===== src/rtl/shape_prep_sched.sv =====
// Round-robin scheduler that feeds dirty shape slots through the shared trig/rotate
// datapath once per frame_go and writes the settled results back to the shape file.
module shape_prep_sched #(
   parameter int MAXSHP = 16,
   parameter int IDW    = 4,
   parameter int INTW   = 16,
   parameter int FLTW   = 24,
   parameter int LAT    = 3
) (
   input  logic              clk,
   input  logic              rst,
   input  logic              frame_go,
   input  logic [MAXSHP-1:0] dirty_set,
   input  logic              force_all,
   output logic [IDW-1:0]    rd_id,
   input  logic [INTW-1:0]   rd_angle,
   input  logic [INTW-1:0]   rd_x,
   input  logic [INTW-1:0]   rd_y,
   output logic [INTW-1:0]   cmp_angle,
   output logic [INTW-1:0]   cmp_x0,
   output logic [INTW-1:0]   cmp_y0,
   input  logic [FLTW-1:0]   cmp_sin,
   input  logic [FLTW-1:0]   cmp_cos,
   input  logic [FLTW-1:0]   cmp_ix,
   input  logic [FLTW-1:0]   cmp_iy,
   output logic              wr_en,
   output logic [IDW-1:0]    wr_id,
   output logic [FLTW-1:0]   wr_sin,
   output logic [FLTW-1:0]   wr_cos,
   output logic [FLTW-1:0]   wr_ix,
   output logic [FLTW-1:0]   wr_iy,
   output logic              busy,
   output logic              done,
   output logic [MAXSHP-1:0] pend
);

   // Wait counter runs 0..LAT-1.
   localparam int CW = (LAT > 1) ? $clog2(LAT) : 1;

   typedef enum logic [2:0] {
      S_IDLE, S_SEL, S_LOAD, S_WAIT, S_WRITE, S_DONE
   } state_t;

   state_t            state, state_nxt;
   logic [IDW-1:0]    rr;
   logic [IDW-1:0]    pick;
   logic [IDW-1:0]    idx;
   logic              found;
   logic [CW-1:0]     cnt;
   logic [MAXSHP-1:0] clr;
   logic [MAXSHP-1:0] pend_nxt;

   // Sets are ORed in after the clear so an edit during a shape's own WRITE survives.
   always_comb begin
      clr = '0;
      if (state == S_WRITE) clr[rr] = 1'b1;
      pend_nxt = (pend & ~clr) | dirty_set | {MAXSHP{force_all}};
   end

   // First dirty slot strictly after rr, wrapping; rr itself is checked last.
   always_comb begin
      pick  = rr;
      found = 1'b0;
      idx   = '0;
      for (int k = 1; k <= MAXSHP; k++) begin
         idx = IDW'((int'(rr) + k) % MAXSHP);
         if (!found && pend[idx]) begin
            pick  = idx;
            found = 1'b1;
         end
      end
   end

   always_comb begin
      state_nxt = state;
      busy      = 1'b0;
      done      = 1'b0;
      case (state)
         S_IDLE:  if (frame_go) state_nxt = (|pend) ? S_SEL : S_DONE;
         S_SEL:   begin busy = 1'b1; state_nxt = S_LOAD; end
         S_LOAD:  begin busy = 1'b1; state_nxt = S_WAIT; end
         S_WAIT:  begin
            busy = 1'b1;
            if (cnt == CW'(LAT - 1)) state_nxt = S_WRITE;
         end
         S_WRITE: begin
            busy      = 1'b1;
            state_nxt = (|pend_nxt) ? S_SEL : S_DONE;
         end
         S_DONE:  begin done = 1'b1; state_nxt = S_IDLE; end
         default: state_nxt = S_IDLE;
      endcase
   end

   always_ff @(posedge clk) begin
      if (rst) begin
         state     <= S_IDLE;
         pend      <= '1;
         rr        <= IDW'(MAXSHP - 1);
         rd_id     <= '0;
         cnt       <= '0;
         cmp_angle <= '0;
         cmp_x0    <= '0;
         cmp_y0    <= '0;
         wr_en     <= 1'b0;
         wr_id     <= '0;
         wr_sin    <= '0;
         wr_cos    <= '0;
         wr_ix     <= '0;
         wr_iy     <= '0;
      end else begin
         state <= state_nxt;
         pend  <= pend_nxt;
         wr_en <= (state == S_WRITE);
         case (state)
            S_SEL: begin
               rd_id <= pick;
               rr    <= pick;
            end
            S_LOAD: begin
               cmp_angle <= rd_angle;
               cmp_x0    <= rd_x;
               cmp_y0    <= rd_y;
               cnt       <= '0;
            end
            S_WAIT:  cnt <= cnt + 1'b1;
            S_WRITE: begin
               // Strobe and data leave together on the following cycle.
               wr_id  <= rr;
               wr_sin <= cmp_sin;
               wr_cos <= cmp_cos;
               wr_ix  <= cmp_ix;
               wr_iy  <= cmp_iy;
            end
            default: ;
         endcase
      end
   end

endmodule


===== config.mk =====
export PLATFORM = ihp-sg13g2
export DESIGN_NAME = shape_prep_sched
export DESIGN_NICKNAME = d
export VERILOG_FILES = /design/src/rtl/shape_prep_sched.sv
export SDC_FILE = /design/constraint.sdc
export NUM_CORES = 1
export LEC_CHECK = 0
export BUFFER_PORTS_ARGS = -buffer_cell sg13g2_buf_4
export CAP_MARGIN = 15
export CORE_MARGIN = 22
export CORE_UTILIZATION = 30
export DETAILED_ROUTE_END_ITERATION = 7
export HOLD_SLACK_MARGIN = 0.08
export PLACE_DENSITY = 0.52
export SETUP_SLACK_MARGIN = 0.3
export SLEW_MARGIN = 5
export SYNTH_ARGS = -nofsm -noshare
export SYNTH_HDL_FRONTEND = slang
export SYNTH_SLANG_ARGS = --single-unit

===== constraint.sdc =====
create_clock -name clk -period 2.85 [get_ports clk]
set_input_delay 0.4275 -clock clk [delete_from_list [all_inputs] [get_ports clk]]
set_output_delay 0.4275 -clock clk [all_outputs]
set_load 0.01 [all_outputs]

===== ihp-sg13g2_excerpts/config.mk =====
# From ihp-sg13g2/config.mk (excerpt)
# The design's config.mk overrides what is set with ?=.
export DONT_USE_CELLS += \
sg13g2_lgcp_1 \
sg13g2_sighold \
sg13g2_slgcp_1 \
sg13g2_dfrbp_2
export MIN_ROUTING_LAYER    ?= Metal2
export MAX_ROUTING_LAYER    ?= Metal5

===== ihp-sg13g2_excerpts/tech.lef =====
# From ihp-sg13g2/lef/sg13g2_tech.lef (excerpt)
LAYER Metal1
  TYPE ROUTING ;
  DIRECTION HORIZONTAL ;
  PITCH 0.42 ;
  WIDTH 0.16 ;
END Metal1
LAYER Metal2
  TYPE ROUTING ;
  DIRECTION VERTICAL ;
  PITCH 0.48 ;
  WIDTH 0.20 ;
END Metal2
LAYER Metal3
  TYPE ROUTING ;
  DIRECTION HORIZONTAL ;
  PITCH 0.42 ;
  WIDTH 0.20 ;
END Metal3
LAYER Metal4
  TYPE ROUTING ;
  DIRECTION VERTICAL ;
  PITCH 0.48 ;
  WIDTH 0.20 ;
END Metal4
LAYER Metal5
  TYPE ROUTING ;
  DIRECTION HORIZONTAL ;
  PITCH 0.42 ;
  WIDTH 0.20 ;
END Metal5
# From ihp-sg13g2/lef/sg13g2_stdcell.lef (excerpt)
SITE CoreSite
  CLASS CORE ;
  SIZE 0.48 BY 3.78 ;
END CoreSite

===== ihp-sg13g2_excerpts/setRC.tcl =====
# From ihp-sg13g2/setRC.tcl (excerpt)
# Resistance in kohm and capacitance in pF, per um of wire. Final timing uses extracted values instead.
set_layer_rc -layer Metal2 -resistance 2.53519E-03 -capacitance 1.69121E-04
set_layer_rc -layer Metal3 -resistance 1.54329E-03 -capacitance 1.82832E-04
set_layer_rc -layer Metal4 -resistance 6.31424E-04 -capacitance 1.66454E-04
set_layer_rc -layer Metal5 -resistance 6.84051E-04 -capacitance 8.57431E-05
set_wire_rc -signal -resistance 2.07259E-03 -capacitance 1.73072E-04
set_wire_rc -clock -resistance 2.48603E-03 -capacitance 1.44812E-04

===== ihp-sg13g2_excerpts/cells.lib =====
/* An excerpt, not the whole library; the values are those that the flow read. It holds, for a
   selection of cell families, the type with the most instances after synthesis (run 1). Some cells
   of the worst setup path after synthesis (run 1) are included. Some of that path's arcs have their
   delay table, with only the index points near the path's slews and loads. Of an arc's conditions,
   only those that set its delay on the path are kept. Further tables are examples, with their first
   few index points only. Everything else is left out. */
/* ihp-sg13g2/lib/sg13g2_stdcell_typ_1p20V_25C.lib */
library (sg13g2_stdcell_typ_1p20V_25C) {
  delay_model : table_lookup;
  capacitive_load_unit (1,pf);
  leakage_power_unit : "1pW";
  time_unit : "1ns";
  voltage_unit : "1V";
  nom_temperature : 25;
  nom_voltage : 1.2;
  operating_conditions (sg13g2_stdcell_typ_1p20V_25C) {
    process : 1;
    temperature : 25;
    voltage : 1.2;
  }
  power_lut_template (POWER_7x7ds1) {
    variable_1 : input_transition_time;
    variable_2 : total_output_net_capacitance;
  }
  lu_table_template (TIMING_DELAY_7x7ds1) {
    variable_1 : input_net_transition;
    variable_2 : total_output_net_capacitance;
  }
  power_lut_template (passive_POWER_7x1ds1) {
    variable_1 : input_transition_time;
  }
  cell (sg13g2_a21oi_1) {
    area : 9.072;
    cell_leakage_power : 114.477;
    pin (Y) {
      direction : "output";
      function : "!((A1*A2)+B1)";
    }
    pin (A1) {
      direction : "input";
      capacitance : 0.00301392;
    }
    pin (A2) {
      direction : "input";
      capacitance : 0.00304949;
    }
    pin (B1) {
      direction : "input";
      capacitance : 0.00287829;
    }
  }
  cell (sg13g2_buf_1) {
    area : 7.2576;
    cell_leakage_power : 110.317;
    pin (X) {
      direction : "output";
      function : "A";
    }
    pin (A) {
      direction : "input";
      capacitance : 0.00226339;
    }
  }
  cell (sg13g2_buf_16) {
    area : 45.36;
    pin (X) {
      direction : "output";
      function : "A";
      timing () {
        related_pin : "A";
        timing_sense : positive_unate;
        timing_type : combinational;
        cell_rise (TIMING_DELAY_7x7ds1) {
          index_1 ("0.0186, 0.0966");
          index_2 ("0.001, 0.3744, 0.624");
          values ( \
            "0.0559696, 0.129942, 0.174003", \
            "0.09361, 0.168776, 0.212744" \
          );
        }
      }
    }
    pin (A) {
      direction : "input";
      capacitance : 0.0170499;
    }
  }
  cell (sg13g2_dfrbpq_1) {
    area : 48.9888;
    cell_leakage_power : 510.516;
    pin (Q) {
      direction : "output";
      function : "IQ";
    }
    pin (CLK) {
      direction : "input";
      capacitance : 0.00276968;
      internal_power () {
        rise_power (passive_POWER_7x1ds1) {
          index_1 ("0.0186, 0.0966");
          values ( \
            "0.0110468, 0.0106605" \
          );
        }
      }
    }
    pin (D) {
      direction : "input";
      capacitance : 0.00141962;
    }
    pin (RESET_B) {
      direction : "input";
      capacitance : 0.00508666;
    }
    ff (IQ,IQN) {
      clear : "RESET_B'";
      clocked_on : "CLK";
      next_state : "D";
    }
  }
  cell (sg13g2_mux2_1) {
    area : 18.144;
    cell_leakage_power : 246.339;
    pin (X) {
      direction : "output";
      function : "(!S*A0)+(S*A1)";
      timing () {
        related_pin : "S";
        timing_sense : negative_unate;
        timing_type : combinational;
        when : "(A0 * !A1)";
        cell_fall (TIMING_DELAY_7x7ds1) {
          index_1 ("0.0186, 0.0966, 0.174");
          index_2 ("0.001, 0.0234");
          values ( \
            "0.138607, 0.204684", \
            "0.171992, 0.237997", \
            "0.193266, 0.259153" \
          );
        }
      }
    }
    pin (A0) {
      direction : "input";
      capacitance : 0.00278055;
    }
    pin (A1) {
      direction : "input";
      capacitance : 0.00288461;
    }
    pin (S) {
      direction : "input";
      capacitance : 0.00505031;
    }
  }
  cell (sg13g2_nand2_1) {
    area : 7.2576;
    cell_leakage_power : 81.2456;
    pin (Y) {
      direction : "output";
      function : "!(A*B)";
      internal_power () {
        related_pin : "B";
        rise_power (POWER_7x7ds1) {
          index_1 ("0.0186, 0.0966, 0.174");
          index_2 ("0.001, 0.0234, 0.039");
          values ( \
            "0.00191815, 0.00206323, 0.00203896", \
            "0.00176814, 0.00192937, 0.00193448", \
            "0.00188254, 0.00186873, 0.00190522" \
          );
        }
      }
    }
    pin (A) {
      direction : "input";
      capacitance : 0.00288593;
    }
    pin (B) {
      direction : "input";
      capacitance : 0.00297812;
    }
  }
  cell (sg13g2_or4_1) {
    area : 14.5152;
    pin (X) {
      direction : "output";
      function : "(A+B+C+D)";
      timing () {
        related_pin : "C";
        timing_sense : positive_unate;
        timing_type : combinational;
        cell_fall (TIMING_DELAY_7x7ds1) {
          index_1 ("0.0186, 0.0966, 0.174");
          index_2 ("0.001, 0.0234");
          values ( \
            "0.166238, 0.252877", \
            "0.191865, 0.279143", \
            "0.213231, 0.301363" \
          );
        }
      }
    }
    pin (A) {
      direction : "input";
      capacitance : 0.00258785;
    }
    pin (B) {
      direction : "input";
      capacitance : 0.00249715;
    }
    pin (C) {
      direction : "input";
      capacitance : 0.00246439;
    }
    pin (D) {
      direction : "input";
      capacitance : 0.00238229;
    }
  }
  cell (sg13g2_xnor2_1) {
    area : 14.5152;
    pin (Y) {
      direction : "output";
      function : "!(A^B)";
      timing () {
        related_pin : "B";
        timing_sense : non_unate;
        timing_type : combinational;
        cell_rise (TIMING_DELAY_7x7ds1) {
          index_1 ("0.0186, 0.0966");
          index_2 ("0.0234, 0.039");
          values ( \
            "0.18021, 0.270233", \
            "0.216223, 0.306536" \
          );
        }
      }
    }
    pin (A) {
      direction : "input";
      capacitance : 0.00562179;
    }
    pin (B) {
      direction : "input";
      capacitance : 0.00508831;
    }
  }
}

The excerpt's cells in the synthesized netlist (run 1)
- instances and area (library cell ; count ; total area (µm²)):
    nand2_1 ; 338 ; 2453.1
    dfrbpq_1 ; 178 ; 8720.0
    a21oi_1 ; 175 ; 1587.6
    buf_1 ; 83 ; 602.4
    mux2_1 ; 57 ; 1034.2
    xnor2_1 ; 12 ; 174.2
    buf_16 ; 3 ; 136.1
    or4_1 ; 1 ; 14.5
    types not in the excerpt (30) ; 310 ; 3523.2
    all cells ; 1157 ; 18245.3

Slew, load and delay along the worst setup path after synthesis (run 1)
OpenSTA, ideal clock, no wires.
- path kind: flip-flop to flip-flop
- clock arrival at the launching flip-flop: 0.0000 ns
- arcs (library cell ; timing arc ; edge in and out ; slew at the input (ns) ; fanout ; load (pF) ; arc delay (ns)):
    dfrbpq_1 ; CLK -> Q ; rise -> rise ; 0.0000 ; 1 ; 0.0173 ; 0.1948
    buf_16 ; A -> X ; rise -> rise ; 0.0798 ; 4 ; 0.0362 ; 0.0926
    buf_16 ; A -> X ; rise -> rise ; 0.0258 ; 10 ; 0.0692 ; 0.0730
    nand2_2 ; A -> Y ; rise -> fall ; 0.0313 ; 1 ; 0.0051 ; 0.0404
    xnor2_1 ; B -> Y ; fall -> rise ; 0.0315 ; 6 ; 0.0263 ; 0.2031
    mux4_1 ; S0 -> X ; rise -> fall ; 0.2438 ; 6 ; 0.0160 ; 0.3303
    or2_1 ; B -> X ; fall -> fall ; 0.0810 ; 1 ; 0.0084 ; 0.1333
    buf_8 ; A -> X ; fall -> fall ; 0.0446 ; 5 ; 0.0134 ; 0.0798
    or4_1 ; C -> X ; fall -> fall ; 0.0216 ; 1 ; 0.0022 ; 0.1720
    buf_1 ; A -> X ; fall -> fall ; 0.0397 ; 4 ; 0.0152 ; 0.0968
    nor4_2 ; A -> Y ; fall -> rise ; 0.0562 ; 5 ; 0.0175 ; 0.2224
    nor3_1 ; A -> Y ; rise -> fall ; 0.2130 ; 1 ; 0.0055 ; 0.1023
    a21oi_2 ; B1 -> Y ; fall -> rise ; 0.0684 ; 3 ; 0.0103 ; 0.0857
    mux2_1 ; S -> X ; rise -> fall ; 0.0754 ; 1 ; 0.0028 ; 0.1682
    a221oi_1 ; C1 -> Y ; fall -> rise ; 0.0354 ; 1 ; 0.0014 ; 0.0700
- arrival time: 2.0646 ns
- required time: 2.7094 ns
- path slack: 0.6448 ns

==> metrics.csv, run 1 <==
metric,value,unit
status,"complete, but fails checks",
failing checks,fanout limit,
RePlAce Congestion,0.598,
max-fanout violation count,1,
area of the multi-input gates,8420,sq um
RSZ-0062 raised after global routing,false,
Sequential cell area,8720,sq um
P&R area growth vs syn,42.3,%
power share of the combinational group,0.159,
Clock Tree Root,buf_8,
Yosys top cell area share,0.478,
Metal4 GRT Util,0.00138,
clock power share,0.355,
Final min period,2.44,ns
first-pass GRT wire length,78.0,mm
Slew @ Worst Pin,0.366,ns
Netlist Area Pre-Place,18200,sq um
pin count of the biggest net entering global routing,17,
synth unique cells,38,
Residual DRC,0,
wire length per cell,30.4,um
Clock Path Buffers,3,
Setup crit end kind,flip-flop,
Final Hold Vio Count,0,
grt Metal3 use,0.134,
DRT iter0 DRCs,449,
vias after detailed routing,9740,
Mapped Cells,1157,
Psw,1.44,mW
Slew Limit Fails,0,
total iterations of the first detailed-routing run,5,
Worst Skew,0.0105,ns
CTS tree,done,
Setup CP Type,flip-flop to flip-flop,
"Clk pin slew, worst setup/hold paths",0.03,ns
fillers,3798,
post-synthesis sequential area ratio,0.478,
GR peak layer,Metal2,
total power,7.14,mW
Worst EP arrival,2.66,ns
# rows,65,
syn_area_per_cell,15.8,sq um
Pwr per Cell Area,275,nW/um^2
Sw Share,0.202,
warnings from Yosys,1,
worst hold path class,input pin to flip-flop,
CP startpoint kind,flip-flop,
total grt overflow,0,
Die Ht,291,um
share of layout cells above drive strength 1,0.236,
Pint,5.70,mW
PortBufs,334,
Synth area leaders,"dfrbpq_1 48%, nand2_1 13%, a21oi_1 8.7%",
max frequency,410,MHz
# Max-Cap Violations,0,
final WL,53.4,mm
"IR drop worst, VDD",0.00577,V
CP max stage delay,0.26,ns
setup TNS,0,ns
Tapcell Cnt,0,
Top Ports,335,
"count leader, synth",nand2_1,
Die Area,84500,sq um
most frequent cells after synthesis,"338 x nand2_1, 178 x dfrbpq_1, 175 x a21oi_1",
"Critical Path, Cell by Cell","buf_2, buf_1, mux2_1, mux2_1, mux2_1, mux2_1, buf_1, nor3_1, a21oi_1, nor2_1, nor2b_1, mux2_1, a221oi_1",
antenna violations before repair,0,
worst-skew pair later-pin latency,0.38,ns
Pleak,2310,nW
top_reg_cell synth,dfrbpq_1,
Tcrit/Tclk final,0.857,
Layout Nets,1909,
Post-DP Area,24300,sq um
initial core utilization,0.302,
HPWL Detailed,44.2,mm
number of vias per cell,5.54,
ANT cells,0,
Inst Count DP,1682,
core area,60500,sq um
routing usage on Metal2,0.202,
CP max stage cell,dfrbpq_2,
Die X,291,um
Critical Path RT,3.07,ns
post-layout instance area,26000,sq um
worst-path maximum fanout,8,
total global-route track usage,0.0826,
Flop pwr share,0.487,
worst rel slew slack,0.854,
setup violators final,0,
post-route ant nets,0,
vias in the first global route,10100,
Synth Register Bits,178,
Num Clock Sinks,178,
cts bufs inserted,49,
post-layout util,0.429,
Synth area leader,dfrbpq_1,
H-tree levels,5,
Non-Filler Instances,1757,
CP dominant cell by count,mux2_1,
==> area by class of cell <==
type,count,area share
inverter,15,0.00321
sequential,178,0.336
clock inverter,14,0.00293
clock buffer,49,0.0579
tie,178,0.0497
multi-input combinational,856,0.324
timing repair buffer,467,0.226
==> cell families (layout without fill, tap and decap cells) <==
family	after synthesis	after routing	share of synthesized area
AND/OR/NAND/NOR	507	507	0.222
AO/OA/AOI/OAI	261	261	0.138
flip-flops	178	178	0.478
buffers and inverters	122	545	0.0606
multiplexers	72	72	0.0880
XOR/XNOR	16	16	0.0127
other	1	178	0.000398
==> stage by stage <==
step                      hold WS (ns)  worst slack, ns
after floorplan                  0.288            0.645
after global placement           0.281            0.367
after detailed placement         0.282            0.339
after CTS                        0.144            0.369
after global routing             0.149            0.297
final                            0.211            0.408
==> repair_timing <==
item,CTS,global route
resized for setup,0,9
setup endpoints to repair,1,9
hold buffers,0,0
setup buffers,3,9
pin swaps,1,4
==> power groups by stage <==
stage / registers [mW] / logic, mW / clock network (mW)
2_1_floorplan: 3.49 / 0.748 / 0
3_3_place_gp: 3.50 / 1.11 / 0
3_5_place_dp: 3.50 / 1.10 / 0
4_1_cts: 3.47 / 1.11 / 2.60
5_1_grt: 3.48 / 1.23 / 2.72
6_report: 3.48 / 1.13 / 2.53
==> layer usage <==
metal / routed length (um) / share of wire / vias to the layer above
Metal5: 0 / 0 / -
Metal4: 1230 / 0.023 / 0
Metal3: 24400 / 0.46 / 143
Metal2: 27800 / 0.52 / 4518
Metal1: - / - / 5079
==> flip-flops by register name, summed over array words and instances, names as in the netlist <==
register and flops:
wr_cos 24, wr_ix 24, wr_iy 24, wr_sin 24
cmp_angle 16, cmp_x0 16, cmp_y0 16, pend 16
rd_id 4, rr 4, wr_id 4, state 3
cnt 2, wr_en 1
==> worst paths after layout <==
| path | cells after the start | to | slack [ns] | from |
|---|---|---|---|---|
| max | 13 | rr[1] | 0.41 | rr[1] |
| min | 3 | cmp_y0[1] | 0.21 | rd_y[1] |
| max reg2reg | 13 | rr[1] | 0.41 | rr[1] |
| min reg2reg | 2 | rd_id[3] | 0.29 | rd_id[3] |
==> layout by cell type (no fill, tap or decap) <==
cell,instances
nor3_1,18
mux2_1,57
and2_1,6
and3_1,4
and4_1,4
nor4_2,2
inv_2,1
buf_16,16
a22oi_1,9
inv_1,28
buf_4,339
o21ai_1,48
a21oi_2,6
and2_2,1
tiehi,178
nand3b_1,9
dfrbpq_2,2
buf_2,10
or3_1,5
nor2b_1,12
buf_1,118
nor4_1,6
nor2_1,44
nand4_1,4
nand2_1,337
nor3_2,1
a221oi_1,12
buf_8,33
xor2_1,4
xnor2_1,12
a21o_1,12
or2_1,7
nand2_2,2
nand2b_1,13
nor2_2,2
a21oi_1,174
or4_1,1
dfrbpq_1,176
nand3_1,29
mux4_1,15
==> worst max-delay path: cells and delay by family (launching register included) <==
| kind | cells | cell delay (ns) |
|---|---|---|
| muxes | 5 | 0.86 |
| and+or+nand+nor | 3 | 0.48 |
| buffers and inverters | 3 | 0.44 |
| DFF | 1 | 0.26 |
| AOI/OAI and AO/OA | 2 | 0.24 |
(Power assumes the default switching activity.)
==> run 2: changes to the inputs <==
==> constraint.sdc (replaced) <==
create_clock -name clk -period 2.6 [get_ports clk]
set_input_delay 0.39 -clock clk [delete_from_list [all_inputs] [get_ports clk]]
set_output_delay 0.39 -clock clk [all_outputs]
set_load 0.01 [all_outputs]
==> run 2 against run 1 <==
  * The flow still finishes with violations (fanout limit)
  * Sequential share of layout area down 0.48 points
  * Final area up 1.5%
  * Routed wire length up 0.21%
  * First-iteration DRC count up 11%
  * Global-route usage about the same
  * Combinational power up 15%
  * Power up 10%
  * Non-clock buffer count up 41
  * Critical endpoint unchanged
  * Largest cell class unchanged
==> metrics.csv, run 2 (synthesis gave the netlist of run 1 again) <==
metric,value,unit,change
status,"complete, but fails checks",,unchanged
failing checks,fanout limit,,unchanged
wire length per cell,29.8,um,was 30.4 um
Clock Path Buffers,3,,unchanged
Tcrit/Tclk final,0.855,,was 0.857
Tapcell Cnt,0,,unchanged
RePlAce Congestion,0.592,,was 0.598
core area,60500,sq um,unchanged
"IR drop worst, VDD",0.0150,V,was 0.00577 V
GR peak layer,Metal2,,unchanged
ANT cells,0,,unchanged
"Clk pin slew, worst setup/hold paths",0.03,ns,about the same
post-layout util,0.436,,was 0.429
PortBufs,334,,unchanged
CTS tree,done,,unchanged
share of layout cells above drive strength 1,0.244,,was 0.236
Final Hold Vio Count,0,,unchanged
worst-path maximum fanout,7,,was 8
# Max-Cap Violations,0,,unchanged
Residual DRC,0,,unchanged
total global-route track usage,0.0827,,was 0.0826
Setup crit end kind,flip-flop,,unchanged
setup violators final,0,,unchanged
Post-DP Area,24400,sq um,was 24300 sq um
total iterations of the first detailed-routing run,4,,was 5
final WL,53.6,mm,was 53.4 mm
P&R area growth vs syn,44.4,%,was 42.3%
R2R cell count,11,,was 13
DRT iter0 DRCs,500,,was 449
number of vias per cell,5.49,,was 5.54
total grt overflow,0,,unchanged
cts bufs inserted,49,,unchanged
worst hold path class,input pin to flip-flop,,unchanged
Slew @ Worst Pin,0.333,ns,was 0.366 ns
total power,7.88,mW,was 7.14 mW
Metal4 GRT Util,0.000919,,was 0.00138
"commonest non-fill, non-tap cell in the layout",buf_4,,unchanged
first-pass GRT wire length,78.5,mm,was 78.0 mm
HPWL Detailed,44.2,mm,about the same
antenna violations before repair,0,,unchanged
max frequency,450,MHz,was 410 MHz
vias after detailed routing,9868,,was 9740
Layout Nets,1950,,was 1909
Die Area,84500,sq um,unchanged
Pleak,2290,nW,was 2310 nW
Die X,291,um,unchanged
"commonest cells after routing, fill and taps aside","340 x buf_4, 338 x nand2_1, 178 x tiehi",,"was 339 x buf_4, 337 x nand2_1, 178 x tiehi"
worst-skew pair later-pin latency,0.38,ns,about the same
pin count of the biggest net entering global routing,17,,unchanged
post-route ant nets,0,,unchanged
vias in the first global route,10400,,was 10100
routing usage on Metal2,0.201,,was 0.202
Final min period,2.22,ns,was 2.44 ns
post-layout instance area,26400,sq um,was 26000 sq um
H-tree levels,5,,unchanged
initial core utilization,0.302,,unchanged
Setup CP Type,flip-flop to flip-flop,,unchanged
Pwr per Cell Area,299,nW/um^2,was 275 nW/um^2
Worst Skew,0.0123,ns,was 0.0105 ns
# rows,65,,unchanged
Worst Hold Margin,0.172,ns,was 0.211 ns
grt Metal3 use,0.136,,was 0.134
Slew Limit Fails,0,,unchanged
RSZ-0062 raised after global routing,true,,was false
Critical Path RT,2.82,ns,was 3.07 ns
hold depth,3,,unchanged
setup TNS,0,ns,unchanged
Top Ports,335,,unchanged
Num Clock Sinks,178,,unchanged
max-fanout violation count,1,,unchanged
Worst EP arrival,2.44,ns,was 2.66 ns
worst rel slew slack,0.867,,was 0.854
CP startpoint kind,flip-flop,,unchanged
Die Ht,291,um,unchanged
Clock Tree Root,buf_8,,unchanged
==> run 2: cell types whose count changed in the layout (fill, tap and decap cells not counted), moves of 2 or more <==
cell and change:
buf_1 +29, buf_2 +9, buf_8 +2, mux2_1 -8
mux2_2 +8, nor2_1 -3, nor2_2 +3
==> run 2: metrics by stage <==
| step | cells | worst slack [ns] |
|---|---|---|
| 6_report | 1798 | 0.377 |
| 5_1_grt | 1798 | 0.256 |
| 4_1_cts | 1767 | 0.303 |
| 3_5_place_dp | 1696 | 0.119 |
| 3_3_place_gp | 1696 | 0.137 |
| 2_1_floorplan | 1334 | 0.395 |
==> run 2: power by group <==
group          switching [mW]  total [mW]  internal, mW
Clock                   0.925        2.77          1.84
Sequential             0.0404        3.81          3.77
Combinational           0.631        1.30         0.673
==> run 2: area by class of cell <==
class / count / area, sq um
clock inverters: 14 / 76.2
clock buffers: 49 / 1500
fillers: 3774 / 34100
inverters: 15 / 83.5
flip-flops and latches: 178 / 8730
multi-input cells: 856 / 8450
repair buffers: 508 / 6220
tie cells: 178 / 1290
==> run 2: routing by layer <==
layer	wire, um	vias to the layer above
Metal5	0	-
Metal4	1120	0
Metal3	24700	168
Metal2	27800	4536
Metal1	-	5164
==> run 2: repair_timing <==
| action | CTS | global route |
|---|---|---|
| resized for setup | 6 | 22 |
| setup buffers | 8 | 31 |
| pin swaps | 4 | 13 |
| hold buffers | 0 | 0 |
| endpoints found under the hold margin | 0 | 0 |
| endpoints found under the setup margin | 8 | 8 |
==> run 2: worst paths after layout <==
kind                                 start  slack [ns]        end
worst min-delay path            cmp_iy[13]        0.17  wr_iy[13]
worst max register to register       rr[1]        0.38      rr[1]
worst max-delay path                 rr[1]        0.38      rr[1]
worst min register to register    rd_id[3]        0.29   rd_id[3]
==> run 2: critical path: stages (launching register included) <==
cell,delay (ns)
dfrbpq_2,0.24
buf_1,0.13
mux2_1,0.21
mux2_2,0.20
mux4_1,0.25
or2_1,0.17
nor3_1,0.24
and2_1,0.17
a21oi_1,0.08
a21oi_2,0.10
mux2_1,0.18
a221oi_1,0.10
==> run 3: changes to the inputs <==
--- a/config.mk
+++ b/config.mk
@@ -8,10 +8,12 @@
 export BUFFER_PORTS_ARGS = -buffer_cell sg13g2_buf_4
 export CAP_MARGIN = 15
 export CORE_MARGIN = 22
-export CORE_UTILIZATION = 30
+export CORE_UTILIZATION = 45
 export DETAILED_ROUTE_END_ITERATION = 7
+export GPL_TIMING_DRIVEN = 0
 export HOLD_SLACK_MARGIN = 0.08
-export PLACE_DENSITY = 0.52
+export PLACE_DENSITY = 0.72
+export REMOVE_ABC_BUFFERS = 1
 export SETUP_SLACK_MARGIN = 0.3
 export SLEW_MARGIN = 5
 export SYNTH_ARGS = -nofsm -noshare
==> run 3 against run 2 <==
  * The flow still finishes with violations (fanout limit)
  * Power is 3.4% higher
  * Flip-flop and latch count unchanged
  * First-iteration DRC count rose by 37%
  * Sequential power is essentially flat
  * Final area is 3.5% higher
  * Via count up 5.6%
  * Largest power group unchanged
==> metrics.csv, run 3 (synthesis gave the netlist of run 1 again) <==
metric,value,unit,change
post-route ant nets,0,,unchanged
share of layout cells above drive strength 1,0.253,,was 0.244
antenna violations before repair,0,,unchanged
CP startpoint kind,flip-flop,,unchanged
Worst R2R Start,rr[1],,unchanged
# rows,53,,was 65
wire length on Metal3,24.7,mm,about the same
final WL,55.0,mm,was 53.6 mm
"commonest non-fill, non-tap cell in the layout",buf_4,,unchanged
CP max stage cell,or4_1,,was mux4_1
CTS tree,done,,unchanged
wl on Metal2,27.8,mm,about the same
Final min period,2.33,ns,was 2.22 ns
worst rel slew slack,0.873,,was 0.867
Worst Hold End,wr_iy[4],,was wr_iy[13]
kind of cell adding the most delay to the critical path,multiplexers,,unchanged
Clock Tree Root,buf_8,,unchanged
Die X,245,um,was 291 um
hold wc startpoint,cmp_iy[4],,was cmp_iy[13]
Setup crit end kind,flip-flop,,unchanged
Inst Count DP,1680,,was 1696
PortBufs,334,,unchanged
Final Hold Vio Count,0,,unchanged
max-fanout violation count,1,,unchanged
Setup CP Type,flip-flop to flip-flop,,unchanged
Worst Hold Margin,0.179,ns,was 0.172 ns
Pwr per Cell Area,299,nW/um^2,about the same
RePlAce Congestion,0.632,,was 0.592
total global-route track usage,0.115,,was 0.0827
Tapcell Cnt,0,,unchanged
Layout Nets,1987,,was 1950
Num Clock Sinks,178,,unchanged
number of vias per cell,5.68,,was 5.49
CP dominant cell by count,o21ai_1,,was mux2_1
ANT cells,0,,unchanged
Tcrit/Tclk final,0.895,,was 0.855
RSZ-0062 raised after global routing,true,,unchanged
Metal4 Wirelength,2.50,mm,was 1.12 mm
r2r setup slk,0.27,ns,was 0.38 ns
CP Buf/Inv Count,5,,was 1
"Clk pin slew, worst setup/hold paths",0.03,ns,about the same
setup violators final,0,,unchanged
first-pass GRT wire length,79.3,mm,was 78.5 mm
highest routed layer,Metal5,,was Metal4
Pleak,1030,nW,was 2290 nW
"commonest cells after routing, fill and taps aside","343 x buf_4, 338 x nand2_1, 178 x tiehi",,"was 340 x buf_4, 338 x nand2_1, 178 x tiehi"
"Critical Path, Cell by Cell","buf_8, buf_16, buf_4, buf_1, mux2_1, mux2_2, mux4_1, or2_1, or4_1, buf_2, o21ai_1, a21o_1, a22oi_1, o21ai_1, o21ai_1",,"was buf_1, mux2_1, mux2_2, mux4_1, or2_1, nor3_1, and2_1, a21oi_1, a21oi_2, mux2_1, a221oi_1"
hold depth,3,,unchanged
Die Ht,245,um,was 291 um
post-layout instance area,27300,sq um,was 26400 sq um
total iterations of the first detailed-routing run,4,,unchanged
fillers,1975,,was 3774
Non-Filler Instances,1835,,was 1798
DRT iter0 DRCs,687,,was 500
vias after detailed routing,10400,,was 9868
cts bufs inserted,49,,unchanged
Die Area,60200,sq um,was 84500 sq um
total grt overflow,0,,unchanged
"IR drop worst, VDD",0.00610,V,was 0.0150 V
# Max-Cap Violations,0,,unchanged
Top Ports,335,,unchanged
failing checks,fanout limit,,unchanged
initial core utilization,0.453,,was 0.302
HPWL Detailed,42.5,mm,was 44.2 mm
Clock Path Buffers,3,,unchanged
P&R area growth vs syn,49.5,%,was 44.4%
Worst Skew,0.0126,ns,was 0.0123 ns
pin count of the biggest net entering global routing,17,,unchanged
core area,40300,sq um,was 60500 sq um
worst-skew pair later-pin latency,0.37,ns,was 0.38 ns
worst-path maximum fanout,5,,was 7
wire length per cell,30.0,um,was 29.8 um
Critical Path RT,2.84,ns,was 2.82 ns
H-tree levels,5,,unchanged
CP max stage delay,0.29,ns,was 0.25 ns
Post-DP Area,24200,sq um,was 24400 sq um
R2R cell count,15,,was 11
Slew @ Worst Pin,0.317,ns,was 0.333 ns
status,"complete, but fails checks",,unchanged
Slew Limit Fails,0,,unchanged
Residual DRC,0,,unchanged
Worst EP arrival,2.57,ns,was 2.44 ns
max frequency,430,MHz,was 450 MHz
worst r2r dst,rd_id[3],,was rr[1]
worst hold path class,input pin to flip-flop,,unchanged
vias in the first global route,10500,,was 10400
-- run 3: cell count changes in the layout (fill, tap and decap cells not counted), moves of 6 or more --
cell,delta
buf_16,+12
buf_8,+8
buf_2,-6
buf_1,+20
-- run 3: report_power, final --
group	internal, mW	switching (mW)	total (mW)
Combinational	0.855	0.713	1.57
Clock	1.84	0.941	2.78
Sequential	3.77	0.0296	3.80
-- run 3: final cells by class --
cell class,count,area [sq um],share of cell area
clock buffer,49,1500,0.0552
clock inverter,14,76.2,0.00279
inverter,15,98.0,0.00359
multi-input combinational,856,8480,0.311
sequential,178,8730,0.320
tie,178,1290,0.0474
timing repair buffer,545,7090,0.260
-- run 3: repair_timing --
item,CTS,global route
resized for setup,77,45
setup buffers,51,41
setup endpoints to repair,9,9
hold buffers,0,0
pin swaps,23,19
gates cloned,0,0
-- run 3: worst max path at each step --
| stage | startpoint | end | depth (start not counted) |
|---|---|---|---|
| 2_1_floorplan | rr[1] | rr[1] | 10 |
| 3_3_place_gp | state[1] | state[2] | 9 |
| 3_5_place_dp | rr[0] | rr[1] | 16 |
| 4_1_cts | rr[2] | rr[1] | 15 |
| 5_1_grt | rr[1] | rr[1] | 15 |
| 6_report | rr[1] | rd_id[3] | 15 |
-- run 3: tightest hold or removal path, stage by stage --
cell,delay [ns]
buf_4,0.06
nand2_1,0.03
a21oi_1,0.05
-- run 3: per-stage QoR --
step | utilization | setup slack (ns) | setup TNS (ns) | power, mW
2_1_floorplan | - | -0.345 | -2.07 | 4.56
3_3_place_gp | 0.580 | -1.85 | -93.05 | 4.98
3_5_place_dp | 0.601 | -0.751 | -4.97 | 5.03
4_1_cts | 0.658 | 0.289 | 0 | 7.96
5_1_grt | 0.677 | 0.182 | 0 | 8.39
6_report | 0.677 | 0.273 | 0 | 8.15
-- run 3: per-layer routing --
layer	track usage	up-vias
Metal1	-	5242
Metal2	0.282	4783
Metal3	0.187	393
Metal4	0.00136	2
Metal5	0	-
